--- config.mk ---
export PLATFORM = ihp-sg13g2
export DESIGN_NAME = mem2axis_flat
export DESIGN_NICKNAME = d
export VERILOG_FILES = /design/src/rtl/mem2axis_pkg.sv /design/src/rtl/axis_if.sv /design/src/rtl/axis_skid_fifo.sv /design/src/rtl/mem2axis.sv /design/src/flat_wrapper.sv
export SDC_FILE = /design/constraint.sdc
export NUM_CORES = 1
export LEC_CHECK = 0
export ABC_AREA = 0
export BUFFER_PORTS_ARGS = -buffer_cell sg13g2_buf_2
export CAP_MARGIN = 25
export CORE_ASPECT_RATIO = 2
export CORE_MARGIN = 25
export CORE_UTILIZATION = 35
export DETAILED_ROUTE_END_ITERATION = 10
export GPL_TIMING_DRIVEN = 0
export PLACE_DENSITY = 0.58
export RECOVER_POWER = 100
export SLEW_MARGIN = 20
export SYNTH_ARGS = -nofsm -noshare
export SYNTH_HDL_FRONTEND = slang
export SYNTH_SLANG_ARGS = --single-unit
--- constraint.sdc ---
create_clock -name clk -period 2.9 [get_ports clk]
set_input_delay 0.29 -clock clk [delete_from_list [all_inputs] [get_ports clk]]
set_output_delay 0.29 -clock clk [all_outputs]
set_load 0.1 [all_outputs]
--- src/rtl/mem2axis_pkg.sv ---
// Shared types and constants for the frame-buffer readout stage.
package mem2axis_pkg;
  localparam int BUF_DEPTH = 2;
  localparam int BUF_CNT_W = $clog2(BUF_DEPTH + 1);

  typedef enum logic [1:0] {
    IDLE  = 2'd0,
    RUN   = 2'd1,
    DRAIN = 2'd2
  } state_t;
endpackage

--- src/rtl/axis_if.sv ---
// AXI-Stream style bundle: data/last qualified by vld, beat transfers on vld && rdy.
interface axis_if #(parameter int DW = 32);
  logic [DW-1:0] data;
  logic          vld;
  logic          last;
  logic          rdy;

  modport out (output data, vld, last, input rdy);
  modport in  (input data, vld, last, output rdy);
endinterface

--- src/rtl/axis_skid_fifo.sv ---
// Two-entry FIFO for {last, data} stream words; caller never pushes when full
// (after this cycle's pop) and never pops when empty.
module axis_skid_fifo
  import mem2axis_pkg::*;
#(
  parameter int W = 33
) (
  input  logic                 clk,
  input  logic                 a_rst,
  input  logic                 push_i,
  input  logic [W-1:0]         push_data_i,
  input  logic                 pop_i,
  output logic [W-1:0]         head_o,
  output logic [BUF_CNT_W-1:0] count_o
);
  logic [W-1:0]         mem_q [BUF_DEPTH];
  logic                 wptr_q;
  logic                 rptr_q;
  logic [BUF_CNT_W-1:0] count_q;

  always_ff @(posedge clk or posedge a_rst) begin
    if (a_rst) begin
      for (int i = 0; i < BUF_DEPTH; i++) mem_q[i] <= '0;
      wptr_q  <= 1'b0;
      rptr_q  <= 1'b0;
      count_q <= '0;
    end else begin
      if (push_i) begin
        mem_q[wptr_q] <= push_data_i;
        wptr_q        <= ~wptr_q;
      end
      if (pop_i) rptr_q <= ~rptr_q;
      // Simultaneous push and pop leave the occupancy unchanged.
      case ({push_i, pop_i})
        2'b10:   count_q <= count_q + BUF_CNT_W'(1);
        2'b01:   count_q <= count_q - BUF_CNT_W'(1);
        default: count_q <= count_q;
      endcase
    end
  end

  assign head_o  = mem_q[rptr_q];
  assign count_o = count_q;
endmodule

--- src/rtl/mem2axis.sv ---
// Frame readout: streams words 0..len from a synchronous-read memory onto an
// AXI-Stream output, with reads paced by credits into a 2-entry buffer.
module mem2axis
  import mem2axis_pkg::*;
#(
  parameter int DW     = 32,
  parameter int ADDR_W = 10,
  parameter int DEPTH  = 16
) (
  input  logic              clk,
  input  logic              a_rst,
  input  logic              start,
  input  logic [ADDR_W-1:0] len_m1,
  output logic              busy,
  output logic              done,
  output logic              mem_ren,
  output logic [ADDR_W-1:0] mem_raddr,
  input  logic [DW-1:0]     mem_rdata,
  axis_if.out               stream_out,
  output state_t            dbg_state
);
  localparam logic [ADDR_W-1:0] LEN_MAX = ADDR_W'(DEPTH - 1);

  state_t               state_q, state_d;
  logic [ADDR_W-1:0]    len_lat_q, len_lat_d;
  logic [ADDR_W-1:0]    rd_cnt_q, rd_cnt_d;
  logic [ADDR_W-1:0]    raddr_q, raddr_d;
  logic                 done_q, done_d;
  logic                 inflight_q;
  logic                 inflight_last_q;
  logic                 issue;
  logic                 pop;
  logic                 vld;
  logic [DW:0]          head;
  logic [BUF_CNT_W-1:0] count;
  logic [BUF_CNT_W-1:0] occ_after;

  // Handshake: a beat transfers on the rising edge where vld && rdy; once vld
  // rises, data/last hold until that transfer (buffer head only moves on pop).
  assign vld = (count != '0);
  assign pop = vld && stream_out.rdy;

  // Credit check counts words buffered plus the read still in flight.
  assign occ_after = count - BUF_CNT_W'(pop) + BUF_CNT_W'(inflight_q);
  assign issue     = (state_q == RUN) && (occ_after < BUF_CNT_W'(BUF_DEPTH));

  always_comb begin
    state_d   = state_q;
    len_lat_d = len_lat_q;
    rd_cnt_d  = rd_cnt_q;
    raddr_d   = raddr_q;
    done_d    = 1'b0;
    case (state_q)
      IDLE: begin
        if (start) begin
          state_d   = RUN;
          len_lat_d = (len_m1 > LEN_MAX) ? LEN_MAX : len_m1;
          rd_cnt_d  = '0;
        end
      end
      RUN: begin
        if (issue) begin
          raddr_d = rd_cnt_q;
          if (rd_cnt_q == len_lat_q) state_d = DRAIN;
          else rd_cnt_d = rd_cnt_q + ADDR_W'(1);
        end
      end
      DRAIN: begin
        if (pop && head[DW]) begin
          state_d = IDLE;
          done_d  = 1'b1;
        end
      end
      default: state_d = IDLE;
    endcase
  end

  always_ff @(posedge clk or posedge a_rst) begin
    if (a_rst) begin
      state_q         <= IDLE;
      len_lat_q       <= '0;
      rd_cnt_q        <= '0;
      raddr_q         <= '0;
      done_q          <= 1'b0;
      inflight_q      <= 1'b0;
      inflight_last_q <= 1'b0;
    end else begin
      state_q         <= state_d;
      len_lat_q       <= len_lat_d;
      rd_cnt_q        <= rd_cnt_d;
      raddr_q         <= raddr_d;
      done_q          <= done_d;
      inflight_q      <= issue;
      inflight_last_q <= issue && (rd_cnt_q == len_lat_q);
    end
  end

  axis_skid_fifo #(.W(DW + 1)) u_fifo (
    .clk         (clk),
    .a_rst       (a_rst),
    .push_i      (inflight_q),
    .push_data_i ({inflight_last_q, mem_rdata}),
    .pop_i       (pop),
    .head_o      (head),
    .count_o     (count)
  );

  assign mem_ren         = issue;
  assign mem_raddr       = issue ? rd_cnt_q : raddr_q;
  assign busy            = (state_q != IDLE);
  assign done            = done_q;
  assign stream_out.vld  = vld;
  assign stream_out.data = head[DW-1:0];
  assign stream_out.last = head[DW] && vld;
  assign dbg_state       = state_q;
endmodule

--- src/flat_wrapper.sv ---
// flat-port wrapper written by rule: the top's interface ports become plain ports
module mem2axis_flat import mem2axis_pkg::*;
#(
  parameter int DW     = 32,
  parameter int ADDR_W = 10,
  parameter int DEPTH  = 16
)
  (clk, a_rst, start, len_m1, busy, done, mem_ren, mem_raddr, mem_rdata, dbg_state, stream_out_data, stream_out_vld, stream_out_last, stream_out_rdy);
  axis_if #(.DW(DW)) stream_out_i ();
  input  logic clk;
  input  logic a_rst;
  input  logic start;
  input  logic [ADDR_W-1:0] len_m1;
  output logic busy;
  output logic done;
  output logic mem_ren;
  output logic [ADDR_W-1:0] mem_raddr;
  input  logic [DW-1:0] mem_rdata;
  output state_t dbg_state;
  output wire logic [$bits(stream_out_i.data)-1:0] stream_out_data;
  output wire logic [$bits(stream_out_i.vld)-1:0] stream_out_vld;
  output wire logic [$bits(stream_out_i.last)-1:0] stream_out_last;
  input wire logic [$bits(stream_out_i.rdy)-1:0] stream_out_rdy;
  assign stream_out_data = stream_out_i.data;
  assign stream_out_vld = stream_out_i.vld;
  assign stream_out_last = stream_out_i.last;
  assign stream_out_i.rdy = stream_out_rdy;
  mem2axis #(.DW(DW), .ADDR_W(ADDR_W), .DEPTH(DEPTH)) u_core (.clk(clk), .a_rst(a_rst), .start(start), .len_m1(len_m1), .busy(busy), .done(done), .mem_ren(mem_ren), .mem_raddr(mem_raddr), .mem_rdata(mem_rdata), .stream_out(stream_out_i), .dbg_state(dbg_state));
endmodule
==> results of run 1 <==
==> cells by family after synthesis <==
group,count (synthesis)
AOI/OAI and AO/OA,32
xor gates and xnor gates,7
buffers and inverters,32
DFF,99
muxes,119
and+or+nand+nor,54
==> routing by layer <==
layer | up-vias | track usage | part of all wire
Metal4 | 0 | 0 | 0.0027
Metal5 | - | 0 | 0
Metal2 | 1438 | 0.141 | 0.53
Metal3 | 20 | 0.0908 | 0.47
Metal1 | 1596 | - | -
==> cell usage in the layout, fill, tap and decap left out, drive strengths merged, types with 2 or more instances in the layout <==
master / instances
a21o: 4
a21oi: 4
a221oi: 2
a22oi: 5
and2: 3
and3: 2
buf: 161
dfrbpq: 99
inv: 27
mux2: 119
nand2: 9
nand2b: 2
nand3: 3
nor2: 16
nor2b: 6
nor3: 3
nor4: 4
o21ai: 17
or2: 3
xnor2: 2
xor2: 5
==> final cells by class <==
| class | instances | area [um2] |
|---|---|---|
| Clock buffer | 17 | 749 |
| Inverter | 14 | 76.2 |
| Clock inverter | 13 | 70.8 |
| Buffer | 18 | 131 |
| Sequential cell | 99 | 4850 |
| Multi-Input combinational cell | 212 | 3060 |
| Timing Repair Buffer | 126 | 994 |
| Fill cell | 1352 | 12800 |
==> flip-flops by register name (all words and copies together) (netlist names) <==
name,flops
u_core.inflight_last_q,1
u_core.u_fifo.rptr_q,1
u_core.u_fifo.wptr_q,1
u_core.inflight_q,1
u_core.dbg_state,2
u_core.raddr_q,10
u_core.rd_cnt_q,10
u_core.u_fifo.mem_q,66
u_core.len_lat_q,4
u_core.u_fifo.count_o,2
u_core.done,1
==> critical path, delay by kind of cell, from the launching register on <==
| family | cells | cell delay, ns |
|---|---|---|
| AND/OR/NAND/NOR | 1 | 0.12 |
| AO/OA/AOI/OAI | 2 | 0.41 |
| flip-flops | 1 | 0.17 |
| buffers and inverters | 4 | 0.89 |
| multiplexers | 1 | 0.18 |
==> worst min path at each step <==
stage,depth (start not counted),to,slack (ns)
after CTS,3,u_core.dbg_state[0]$_DFFE_PP0P_,0.16
final,3,u_core.dbg_state[0]$_DFFE_PP0P_,0.18
after global placement,1,u_core.u_fifo.wptr_q$_DFFE_PP0P_,0.27
after detailed placement,1,u_core.u_fifo.wptr_q$_DFFE_PP0P_,0.27
after global routing,2,u_core.u_fifo.mem_q[14]$_DFFE_PP0P_,0.16
after floorplan,1,u_core.u_fifo.wptr_q$_DFFE_PP0P_,0.26
==> metrics by stage <==
step,util,instances
floorplan,-,343
global placement,0.397,437
detailed placement,0.407,469
CTS,0.443,499
global route,0.436,499
finish,0.436,499
==> results.md, run 1 <==
* Metal3 Wirelength at 7.81 mm
* Min Tclk post-route at 2.35 ns
* Crit-path max FO at 8
* Mux share of post-synthesis cell area at 0.264
* CTS Buffer Depth at 2
* Fin. Hold Viols at 0
* Compound-cell area share of the yosys netlist at 0.0397
* Fmax at 0.425 GHz
* Max Clock Skew at 0.00767 ns
* Final Slew Violations at 0
* Initial antenna violation count at 0
* Worst Setup EP: mem_raddr[6]
* Num CTS Buffers at 17
* Dpl cell area at 9260 um2
* Reg2Reg Setup Slack at 1.38 ns
* Overflow after GRT at 0
* Pins over their fanout limit at 1
* Hold WC Path Type: input pin to flip-flop
* Vias at 3054
* Count leader, synth: mux2_1
* Drt wl/cell at 33.6 um
* Gr usage total at 0.0567
* CP arrival at 2.06 ns
* Slowest stage delay, CP at 0.36 ns
* Mean post-synth cell area at 23.8 um2
* Most used cell, CP: buf_1
* Startpoint Class: flip-flop
* HPWL Detailed at 13.3 mm
* Via density at 6.12
* Die width at 158 um
* Die Y at 266 um
* Ant diodes at 0
* Boundary pin count at 95
* Setup Viol. Count Final at 0
* Post-route setup TNS at 0 ns
* Syn. warnings at 1
* Die ar. at 42100 um2
* Largest family of logic cells by synthesized area: multiplexers
* CP max stage cell: buf_1
* Status: complete, but fails checks
* Total core area at 22800 um2
* Synth-to-Final Area Change at 21.5%
* Worst path cell trace: buf_1 -> o21ai_1 -> a221oi_1 -> nor2_1 -> buf_1 -> buf_1 -> mux2_1 -> buf_1
* Failing checks: max-fanout violations
* Post-CTS Hold Fix Bufs at 0
* Design area at 9930 um2
* Worst-Margin Slew at 0.449 ns
* Drt drc at 0
* Clock root cell: buf_8
* Netlist cell types at 28
* Clk sinks at 99
* Setup bufs post-CTS at 0
* Pre-CTS WS at 1.02 ns
* Synthesized area at 8170 um2
* Setup crit start: u_core.inflight_q$_DFF_PP0_
* Hold Startpoint: start
* CTS tree: done
* First-pass GRT wire length at 25.5 mm
* Initial drt markers at 120
* DRT Pass-1 Iters at 4
* R2R cell count at 8
* Net Count, Synth at 389
* Port-buffer cells at 94
* Synth area leaders: dfrbpq_1, mux2_1, o21ai_1
* Largest net degree at the start of global routing at 17
* Starting Density at 0.359
* Largest area contributor in the netlist: dfrbpq_1
* Worst-Skew Late Latency at 0.30 ns
* Top_reg_cell synth: dfrbpq_1
* # rows at 56
* Critical Path RT at 2.61 ns
* RR Startpoint: u_core.inflight_q$_DFF_PP0_
* Slew HR at 0.821
* Crit. End Element: output pin
* Synth Register Bits at 99
* Synth cell count leaders: mux2_1, dfrbpq_1, o21ai_1, nor2_1
* Unrepaired setup endpoints after global routing: false
* Metal2 Routed Length at 8.93 mm
* Worst reg2reg path endpoint: u_core.rd_cnt_q[9]$_DFFE_PP0P_
* Clock transition at path regs at 0.03 ns
* Well Taps at 0
* Placer Congestion at 0.546
* Cells after Synth at 343
* Metal4 wire length at 46 um
* Layout cell share with drive strength beyond 1 at 0.124
* Vias in the first global route at 3450
* Share of the synthesized area in the top cell type at 0.593
* Post-synthesis xor/xnor area fraction at 0.0124
* Max_cap viols at 0
* Sequential share of the synthesized area at 0.593
* Routed WL at 16.8 mm
* H-tree Lvls at 4
* Antenna Violating Nets Remaining at 0
* Final period util at 0.811
* Critical path class: flip-flop to output pin
* Setup WS post-layout at 0.548 ns
* Hold WS at 0.180 ns
* Simple-gate share of the synthesized area at 0.0586
* Fin nets at 534
* Post-cts sizing count at 0
Power of run 1 is left out: the tool's default activity adds up to more than one toggle a clock period on the data nets, which glitch-free logic cannot reach.
==> run 2: changes to the inputs <==
--- a/config.mk
+++ b/config.mk
@@ -5,7 +5,7 @@
 export SDC_FILE = /design/constraint.sdc
 export NUM_CORES = 1
 export LEC_CHECK = 0
-export ABC_AREA = 0
+export ABC_AREA = 1
 export BUFFER_PORTS_ARGS = -buffer_cell sg13g2_buf_2
 export CAP_MARGIN = 25
 export CORE_ASPECT_RATIO = 2
@@ -13,7 +13,7 @@
 export CORE_UTILIZATION = 35
 export DETAILED_ROUTE_END_ITERATION = 10
 export GPL_TIMING_DRIVEN = 0
-export PLACE_DENSITY = 0.58
+export PLACE_DENSITY = 0.57
 export RECOVER_POWER = 100
 export SLEW_MARGIN = 20
 export SYNTH_ARGS = -nofsm -noshare
==> constraint.sdc (replaced) <==
create_clock -name clk -period 2.2 [get_ports clk]
set_input_delay 0.22 -clock clk [delete_from_list [all_inputs] [get_ports clk]]
set_output_delay 0.22 -clock clk [all_outputs]
set_load 0.1 [all_outputs]
==> run 2 against run 1 <==
Compared with the run above:
- the flow still finishes with violations (max-fanout violations)
- hold slack lost 0.085 ns
- critical endpoint is now mem_raddr[1]
- non-clock buffer count up 16
- utilization increased by 0.40 points
- setup slack worse by 0.35 ns
- highest routed layer unchanged
- cell area increased by 4.5%
- count of clock-buffer cells in the layout stayed put
- clock skew increased by 0.011 ns
==> results.md, run 2 <==
* Gr usage total at 0.0618 (was 0.0567)
* Worst-Margin Slew at 0.449 ns (about the same)
* Net Count, Synth at 552 (was 389)
* Top_reg_cell synth: dfrbpq_1 (unchanged)
* Netlist cell types at 30 (was 28)
* Synth-to-Final Area Change at 22.6% (was 21.5%)
* Critical Path RT at 1.98 ns (was 2.61 ns)
* Hold Startpoint: len_m1[3] (was start)
* DRT Pass-1 Iters at 4 (unchanged)
* Share of the synthesized area in the top cell type at 0.573 (was 0.593)
* P_int at 5.38 mW
* Crit-path max FO at 8 (unchanged)
* Initial antenna violation count at 0 (unchanged)
* Gate power share at 0.416
* Worst-Skew Late Latency at 0.31 ns (was 0.30 ns)
* # fillers at 1455 (was 1352)
* Critical path class: flip-flop to output pin (unchanged)
* CP arrival at 1.78 ns (was 2.06 ns)
* Most frequent cells in the layout: nand2_1, dfrbpq_1, buf_1 (was mux2_1, buf_1, dfrbpq_1)
* Min Tclk post-route at 2.00 ns
* Synth Register Bits at 99 (unchanged)
* Well Taps at 0 (unchanged)
* Top Registers: u_core.u_fifo.mem_q x66, u_core.raddr_q x10, u_core.rd_cnt_q x10 (unchanged)
* Unrepaired setup endpoints after global routing: false (unchanged)
* First-pass GRT wire length at 29.5 mm (was 25.5 mm)
* H-tree Lvls at 4 (unchanged)
* Final Instance Count excl. Fillers at 671 (was 499)
* Clk sinks at 99 (unchanged)
* Overflow after GRT at 0 (unchanged)
* Max_cap viols at 0 (unchanged)
* Hold WC Path Type: input pin to flip-flop (unchanged)
* Vias at 3916 (was 3054)
* Syn. warnings at 1 (unchanged)
* Slew HR at 0.821 (about the same)
* Placer Congestion at 0.579 (was 0.546)
* Metal3 Wirelength at 8.37 mm (was 7.81 mm)
* Setup bufs post-CTS at 0 (unchanged)
* Clock transition at path regs at 0.03 ns (about the same)
* Hold EP: u_core.len_lat_q[3]$_DFFE_PP0P_ (was u_core.dbg_state[0]$_DFFE_PP0P_)
* Cells after Synth at 506 (was 343)
* R2R cell count at 13 (was 8)
* Worst reg2reg path endpoint: u_core.rd_cnt_q[9]$_DFFE_PP0P_ (unchanged)
* Die Y at 270 um (was 266 um)
* CTS Buffer Depth at 2 (unchanged)
* HPWL Detailed at 15.6 mm (was 13.3 mm)
* Metal4 wire length at 240 um (was 46 um)
* Sw Ratio at 0.402
* Vias in the first global route at 4137 (was 3450)
* Max Clock Skew at 0.0184 ns (was 0.00767 ns)
* Fin nets at 706 (was 534)
* Largest net degree at the start of global routing at 17 (unchanged)
* Ant diodes at 0 (unchanged)
* Fin. Hold Viols at 0 (unchanged)
* Commonest non-fill, non-tap cell in the layout: nand2_1 (was mux2_1)
* Design area at 10400 um2 (was 9930 um2)
* Post-route setup TNS at 0 ns (unchanged)
* Largest reg by FF count: u_core.u_fifo.mem_q (unchanged)
* Die width at 160 um (was 158 um)
* Clock share of power at 0.186
* Clock root cell: buf_8 (unchanged)
* Peak VDD IR at 13700 uV
* Drt drc at 0 (unchanged)
* Dpl cell area at 9620 um2 (was 9260 um2)
* Fmax at 0.499 GHz
* Starting Density at 0.359 (about the same)
* Sequential group share of total power at 0.398
* Count leader, synth: nand2_1 (was mux2_1)
* Final Slew Violations at 0 (unchanged)
* # rows at 57 (was 56)
* Final period util at 0.910
* Antenna Violating Nets Remaining at 0 (unchanged)
* Switch Pwr at 3.61 mW
* Final Total Pwr at 8.99 mW
* Metal2 Routed Length at 10.4 mm (was 8.93 mm)
* Reg2Reg Setup Slack at 0.60 ns (was 1.38 ns)
* Startpoint Class: flip-flop (unchanged)
* CTS tree: done (unchanged)
* Initial drt markers at 258 (was 120)
* Max FFs per register at 66 (unchanged)
* Failing checks: max-fanout violations (unchanged)
* Sequential share of the synthesized area at 0.573 (was 0.593)
* Pins over their fanout limit at 1 (unchanged)
* Crit. End Element: output pin (unchanged)
* DP Cell Count at 641 (was 469)
* Die ar. at 43200 um2 (was 42100 um2)
* Routed WL at 19.0 mm (was 16.8 mm)
* Port-buffer cells at 94 (unchanged)
* Largest area contributor in the netlist: dfrbpq_1 (unchanged)
* Synthesized area at 8470 um2 (was 8170 um2)
* Status: complete, but fails checks (unchanged)
* Num CTS Buffers at 17 (unchanged)
* Setup Viol. Count Final at 0 (unchanged)
* Hold Crit Depth at 3 (unchanged)
* RR Startpoint: u_core.u_fifo.count_o[0]$_DFFE_PP0P_ (was u_core.inflight_q$_DFF_PP0_)
* Synth area leaders: dfrbpq_1, nand2_1, o21ai_1 (was dfrbpq_1, mux2_1, o21ai_1)
* Total core area at 23600 um2 (was 22800 um2)
* Layout cell share with drive strength beyond 1 at 0.140 (was 0.124)
* Drt wl/cell at 28.4 um (was 33.6 um)
* Via density at 5.84 (was 6.12)
* Leakage power at 882 nW
* Power Density at 865 nW/um2
* Synth cell count leaders: nand2_1, dfrbpq_1, o21ai_1, inv_1, mux2_1 (was mux2_1, dfrbpq_1, o21ai_1, nor2_1)
* Mean post-synth cell area at 16.7 um2 (was 23.8 um2)
* Boundary pin count at 95 (unchanged)
run 2: changes by cell type after synthesis, sizes merged, moves of 5 or more:
cell,previous run,this run
a22oi,5,0
nand2,9,128
nor2,16,25
o21ai,17,84
nor3,3,19
buf,18,25
inv,14,62
mux2,119,34
run 2: metrics by stage:
stage | worst slack, ns | util | hold slack (ns)
after floorplan | 0.0671 | - | 0.257
after global placement | -0.638 | 0.395 | 0.270
after detailed placement | 0.241 | 0.408 | 0.276
after CTS | 0.00498 | 0.443 | 0.0845
after global routing | 0.0228 | 0.440 | 0.0540
final | 0.197 | 0.440 | 0.0950
run 2: cells by family after synthesis:
kind of cell	Yosys count	synth area share
DFF	99	0.573
xor gates and xnor gates	7	0.0120
AOI/OAI and AO/OA	92	0.0992
buffers and inverters	87	0.0660
muxes	34	0.0733
and+or+nand+nor	187	0.177
run 2: timing repair:
action                                  in CTS  in global routing
resized for setup                            2                 15
pin swaps                                    0                  2
hold buffers                                 0                  0
gates cloned                                 0                  0
endpoints found under the setup margin      10                 10
run 2: how the worst max path moves through the flow:
stage                                              start                                   to  cells past startpoint
global route        u_core.u_fifo.count_o[1]$_DFFE_PP0P_                         mem_raddr[7]                     12
detailed placement       u_core.dbg_state[0]$_DFFE_PP0P_                         mem_raddr[1]                     11
floorplan                                          a_rst      u_core.dbg_state[0]$_DFFE_PP0P_                      1
CTS                      u_core.dbg_state[0]$_DFFE_PP0P_                         mem_raddr[4]                     11
finish                   u_core.dbg_state[0]$_DFFE_PP0P_                         mem_raddr[1]                     11
global placement                                   a_rst  u_core.u_fifo.mem_q[16]$_DFFE_PP0P_                      2
run 2: layout make-up:
| class | count | area, um2 | share of cell area |
|---|---|---|---|
| multi-input combinational | 320 | 3040 | 0.293 |
| clock inverter | 13 | 70.8 | 0.00681 |
| sequential | 99 | 4850 | 0.467 |
| timing repair buffer | 135 | 1120 | 0.108 |
| clock buffer | 17 | 749 | 0.0722 |
| buffer | 25 | 207 | 0.0199 |
| inverter | 62 | 339 | 0.0327 |
run 2: power by group through the flow:
stage | Clock, mW | Combinational [mW] | Sequential [mW]
floorplan | 0 | 2.93 | 3.58
global placement | 0 | 3.73 | 3.59
detailed placement | 0 | 3.89 | 3.60
CTS | 1.70 | 3.91 | 3.58
global route | 1.77 | 3.99 | 3.63
finish | 1.67 | 3.74 | 3.58
run 2: per-layer routing:
layer,up-vias,share of wire,global-route usage
Metal1,2025,-,-
Metal2,1843,0.55,0.160
Metal3,48,0.44,0.0937
Metal4,0,0.013,0.000937
Metal5,-,0,0
run 2: worst max-delay path: stages, from the launching register on:
cell and delay (ns):
dfrbpq_2 0.21, inv_1 0.06, nor2_2 0.12, inv_1 0.06, buf_2 0.10, buf_2 0.14
a21oi_1 0.10, nand2_2 0.09, buf_4 0.10, buf_2 0.12, mux2_2 0.16, buf_2 0.21
No activity file was read; power rests on OpenSTA's default activity.
==> run 3: changes to the inputs <==
--- a/config.mk
+++ b/config.mk
@@ -18,4 +18,5 @@
 export SLEW_MARGIN = 20
 export SYNTH_ARGS = -nofsm -noshare
 export SYNTH_HDL_FRONTEND = slang
+export SYNTH_HIERARCHICAL = 1
 export SYNTH_SLANG_ARGS = --single-unit
==> run 3 against run 2 <==
Compared with the run above:
- the run still ends with max-fanout violations unresolved
- area after synthesis up 0.39%
- die area up 0.29%
- critical path depth down 3
- sequential share of layout area up 0.54 points
- wire length down 0.72%
- combinational power down 2%
- sequential power up 2%
- global-route usage down 0.19 points
- register-to-register slack about the same
- cell count down 0.89%
- critical endpoint is now mem_raddr[8]
- largest power group is now registers
- highest routed layer unchanged
==> results.md, run 3 <==
* Worst reg2reg path endpoint: u_core/rd_cnt_q[9]$_DFFE_PP0P_ (was u_core.rd_cnt_q[9]$_DFFE_PP0P_)
* Fin nets at 700 (was 706)
* Setup Viol. Count Final at 0 (unchanged)
* Total core area at 23600 um2 (unchanged)
* Worst path cell trace: inv_1 -> nor2_1 -> nand3_1 -> buf_1 -> buf_1 -> buf_1 -> o21ai_1 -> buf_2 (was inv_1 -> nor2_2 -> inv_1 -> buf_2 -> buf_2 -> a21oi_1 -> nand2_2 -> buf_4 -> buf_2 -> mux2_2 -> buf_2)
* Reg2Reg Setup Slack at 0.61 ns (was 0.60 ns)
* Critical path class: flip-flop to output pin (unchanged)
* Power Density at 875 nW/um2 (was 865 nW/um2)
* Well Taps at 0 (unchanged)
* Crit-path max FO at 8 (unchanged)
* Hold WC Path Type: input pin to flip-flop (unchanged)
* Clock root cell: buf_8 (unchanged)
* RR Startpoint: u_core/rd_cnt_q[7]$_DFFE_PP0P_ (was u_core.u_fifo.count_o[0]$_DFFE_PP0P_)
* Hold Startpoint: len_m1[1] (was len_m1[3])
* Netlist cell types at 23 (was 30)
* CP max stage cell: nor2_1 (was dfrbpq_2)
* Synth Register Bits at 99 (unchanged)
* Count leader, synth: nand2_1 (unchanged)
* Clock transition at path regs at 0.03 ns (about the same)
* Final Slew Violations at 0 (unchanged)
* Die Y at 270 um (about the same)
* Largest net degree at the start of global routing at 17 (unchanged)
* Crit. End Element: output pin (unchanged)
* Die ar. at 43300 um2 (was 43200 um2)
* Most frequent cells in the layout: nand2_1, dfrbpq_1, buf_1 (unchanged)
* R2R cell count at 12 (was 13)
* Starting Density at 0.361 (was 0.359)
* Num CTS Buffers at 17 (unchanged)
* Post-route setup TNS at 0 ns (unchanged)
* Synthesized area at 8500 um2 (was 8470 um2)
* Vias at 3923 (was 3916)
* Max Clock Skew at 0.00362 ns (was 0.0184 ns)
* Cells after Synth at 501 (was 506)
* Clk sinks at 99 (unchanged)
* Most used cell, CP: buf_1 (was buf_2)
* Startpoint Class: flip-flop (unchanged)
* Final period util at 0.899 (was 0.910)
* Placer Congestion at 0.569 (was 0.579)
* First-pass GRT wire length at 28.7 mm (was 29.5 mm)
* Largest reg by FF count: u_core/u_fifo/mem_q (was u_core.u_fifo.mem_q)
* Gr usage total at 0.0600 (was 0.0618)
* Synth-to-Final Area Change at 20.7% (was 22.6%)
* Slowest stage delay, CP at 0.27 ns (was 0.21 ns)
* Final Total Pwr at 8.98 mW (was 8.99 mW)
* Unrepaired setup endpoints after global routing: false (unchanged)
* Top_reg_cell synth: dfrbpq_1 (unchanged)
* Worst-Margin Slew at 0.459 ns (was 0.449 ns)
* Commonest non-fill, non-tap cell in the layout: nand2_1 (unchanged)
* Die width at 160 um (about the same)
* Setup bufs post-CTS at 0 (unchanged)
* Pins over their fanout limit at 1 (unchanged)
* Hold WS at 0.108 ns (was 0.0950 ns)
* Overflow after GRT at 0 (unchanged)
* Slew HR at 0.817 (was 0.821)
* CTS Buffer Depth at 2 (unchanged)
* Initial antenna violation count at 0 (unchanged)
* Min Tclk post-route at 1.98 ns (was 2.00 ns)
* Max_cap viols at 0 (unchanged)
* Fmax at 0.505 GHz (was 0.499 GHz)
* Syn. warnings at 5 (was 1)
* Initial drt markers at 173 (was 258)
* Critical Path RT at 1.98 ns (about the same)
* Worst-Skew Late Latency at 0.29 ns (was 0.31 ns)
* Port-buffer cells at 94 (unchanged)
* Peak VDD IR at 15100 uV (was 13700 uV)
* Boundary pin count at 95 (unchanged)
* Routed WL at 18.9 mm (was 19.0 mm)
* Post-CTS Hold Fix Bufs at 0 (unchanged)
* Failing checks: max-fanout violations (unchanged)
* Largest area contributor in the netlist: dfrbpq_1 (unchanged)
* Ant diodes at 0 (unchanged)
* HPWL Detailed at 15.3 mm (was 15.6 mm)
* Core Util, Final at 0.435 (was 0.440)
* Layout cell share with drive strength beyond 1 at 0.123 (was 0.140)
* CTS tree: done (unchanged)
* Post-cts sizing count at 0 (was 2)
* Top Registers: u_core/u_fifo/mem_q x66, u_core/raddr_q x10, u_core/rd_cnt_q x10 (was u_core.u_fifo.mem_q x66, u_core.raddr_q x10, u_core.rd_cnt_q x10)
* Setup WS post-layout at 0.222 ns (was 0.197 ns)
* Hold Crit Depth at 3 (unchanged)
* Synth cell count leaders: nand2_1, dfrbpq_1, o21ai_1, inv_1, mux2_1 (unchanged)
* Synth area leaders: dfrbpq_1, o21ai_1, nand2_1 (was dfrbpq_1, nand2_1, o21ai_1)
* DRT Pass-1 Iters at 4 (unchanged)
* Antenna Violating Nets Remaining at 0 (unchanged)
* Fin. Hold Viols at 0 (unchanged)
* Vias in the first global route at 4012 (was 4137)
* Hold EP: u_core/len_lat_q[1]$_DFFE_PP0P_ (was u_core.len_lat_q[3]$_DFFE_PP0P_)
* Pre-CTS WS at 0.546 ns (was 0.241 ns)
* Leakage power at 892 nW (was 882 nW)
* Drt drc at 0 (unchanged)
* # rows at 57 (unchanged)
* Share of the synthesized area in the top cell type at 0.570 (was 0.573)
* CP arrival at 1.76 ns (was 1.78 ns)
* Net Count, Synth at 547 (was 552)
* Mean post-synth cell area at 17.0 um2 (was 16.7 um2)
* Max FFs per register at 66 (unchanged)
* Sequential share of the synthesized area at 0.570 (was 0.573)
* Drt wl/cell at 28.4 um (about the same)
* Via density at 5.90 (was 5.84)
* H-tree Lvls at 4 (unchanged)
* Status: complete, but fails checks (unchanged)
==> run 3: worst max-delay path by stage <==
stage                     cells after the start                                  end                            startpoint
after floorplan                               6                         mem_raddr[0]       u_core/dbg_state[0]$_DFFE_PP0P_
final                                         8                         mem_raddr[8]       u_core/dbg_state[0]$_DFFE_PP0P_
after detailed placement                     11                         mem_raddr[8]                        stream_out_rdy
after CTS                                    11                         mem_raddr[8]  u_core/u_fifo/count_o[0]$_DFFE_PP0P_
after global placement                        2  u_core/u_fifo/mem_q[20]$_DFFE_PP0P_                                 a_rst
after global routing                          8                         mem_raddr[8]       u_core/dbg_state[0]$_DFFE_PP0P_
==> run 3: cells by family after synthesis <==
| kind of cell | share of synthesized area |
|---|---|
| AOI/OAI and AO/OA | 0.110 |
| xor gates and xnor gates | 0.00854 |
| buffers and inverters | 0.0813 |
| DFF | 0.570 |
| muxes | 0.0704 |
| and+or+nand+nor | 0.159 |
==> run 3: cell type report <==
class                           count  area [um2]
Buffer                             25         229
Clock buffer                       17         749
Clock inverter                     13        70.8
Fill cell                        1447       13300
Inverter                           64         354
Multi-Input combinational cell    313        2940
Sequential cell                    99        4850
Timing Repair Buffer              134        1070
==> run 3: stage by stage <==
| step | instances | instance area [um2] |
|---|---|---|
| 2_1_floorplan | 501 | 8500 |
| 3_3_place_gp | 595 | 9360 |
| 3_5_place_dp | 635 | 9650 |
| 4_1_cts | 665 | 10500 |
| 5_1_grt | 665 | 10300 |
| 6_report | 665 | 10300 |
==> run 3: worst max-delay path: cells and delay by family (launching register included) <==
kind | cells | cell delay [ns]
compound gates | 1 | 0.13
buf+inv | 5 | 0.70
flops | 1 | 0.24
simple gates | 2 | 0.42
==> run 3: power breakdown <==
group          switching (mW)  internal, mW  total [mW]
combinational            2.79         0.872        3.66
clock                   0.558          1.11        1.66
sequential              0.246          3.41        3.66
==> run 3: per-layer routing <==
metal   GRT usage  wire (um)  vias to the layer above
Metal1          -          -                     2019
Metal2      0.154      10200                     1859
Metal3     0.0925       8410                       45
Metal4          0        324                        0
Metal5          0          0                        -
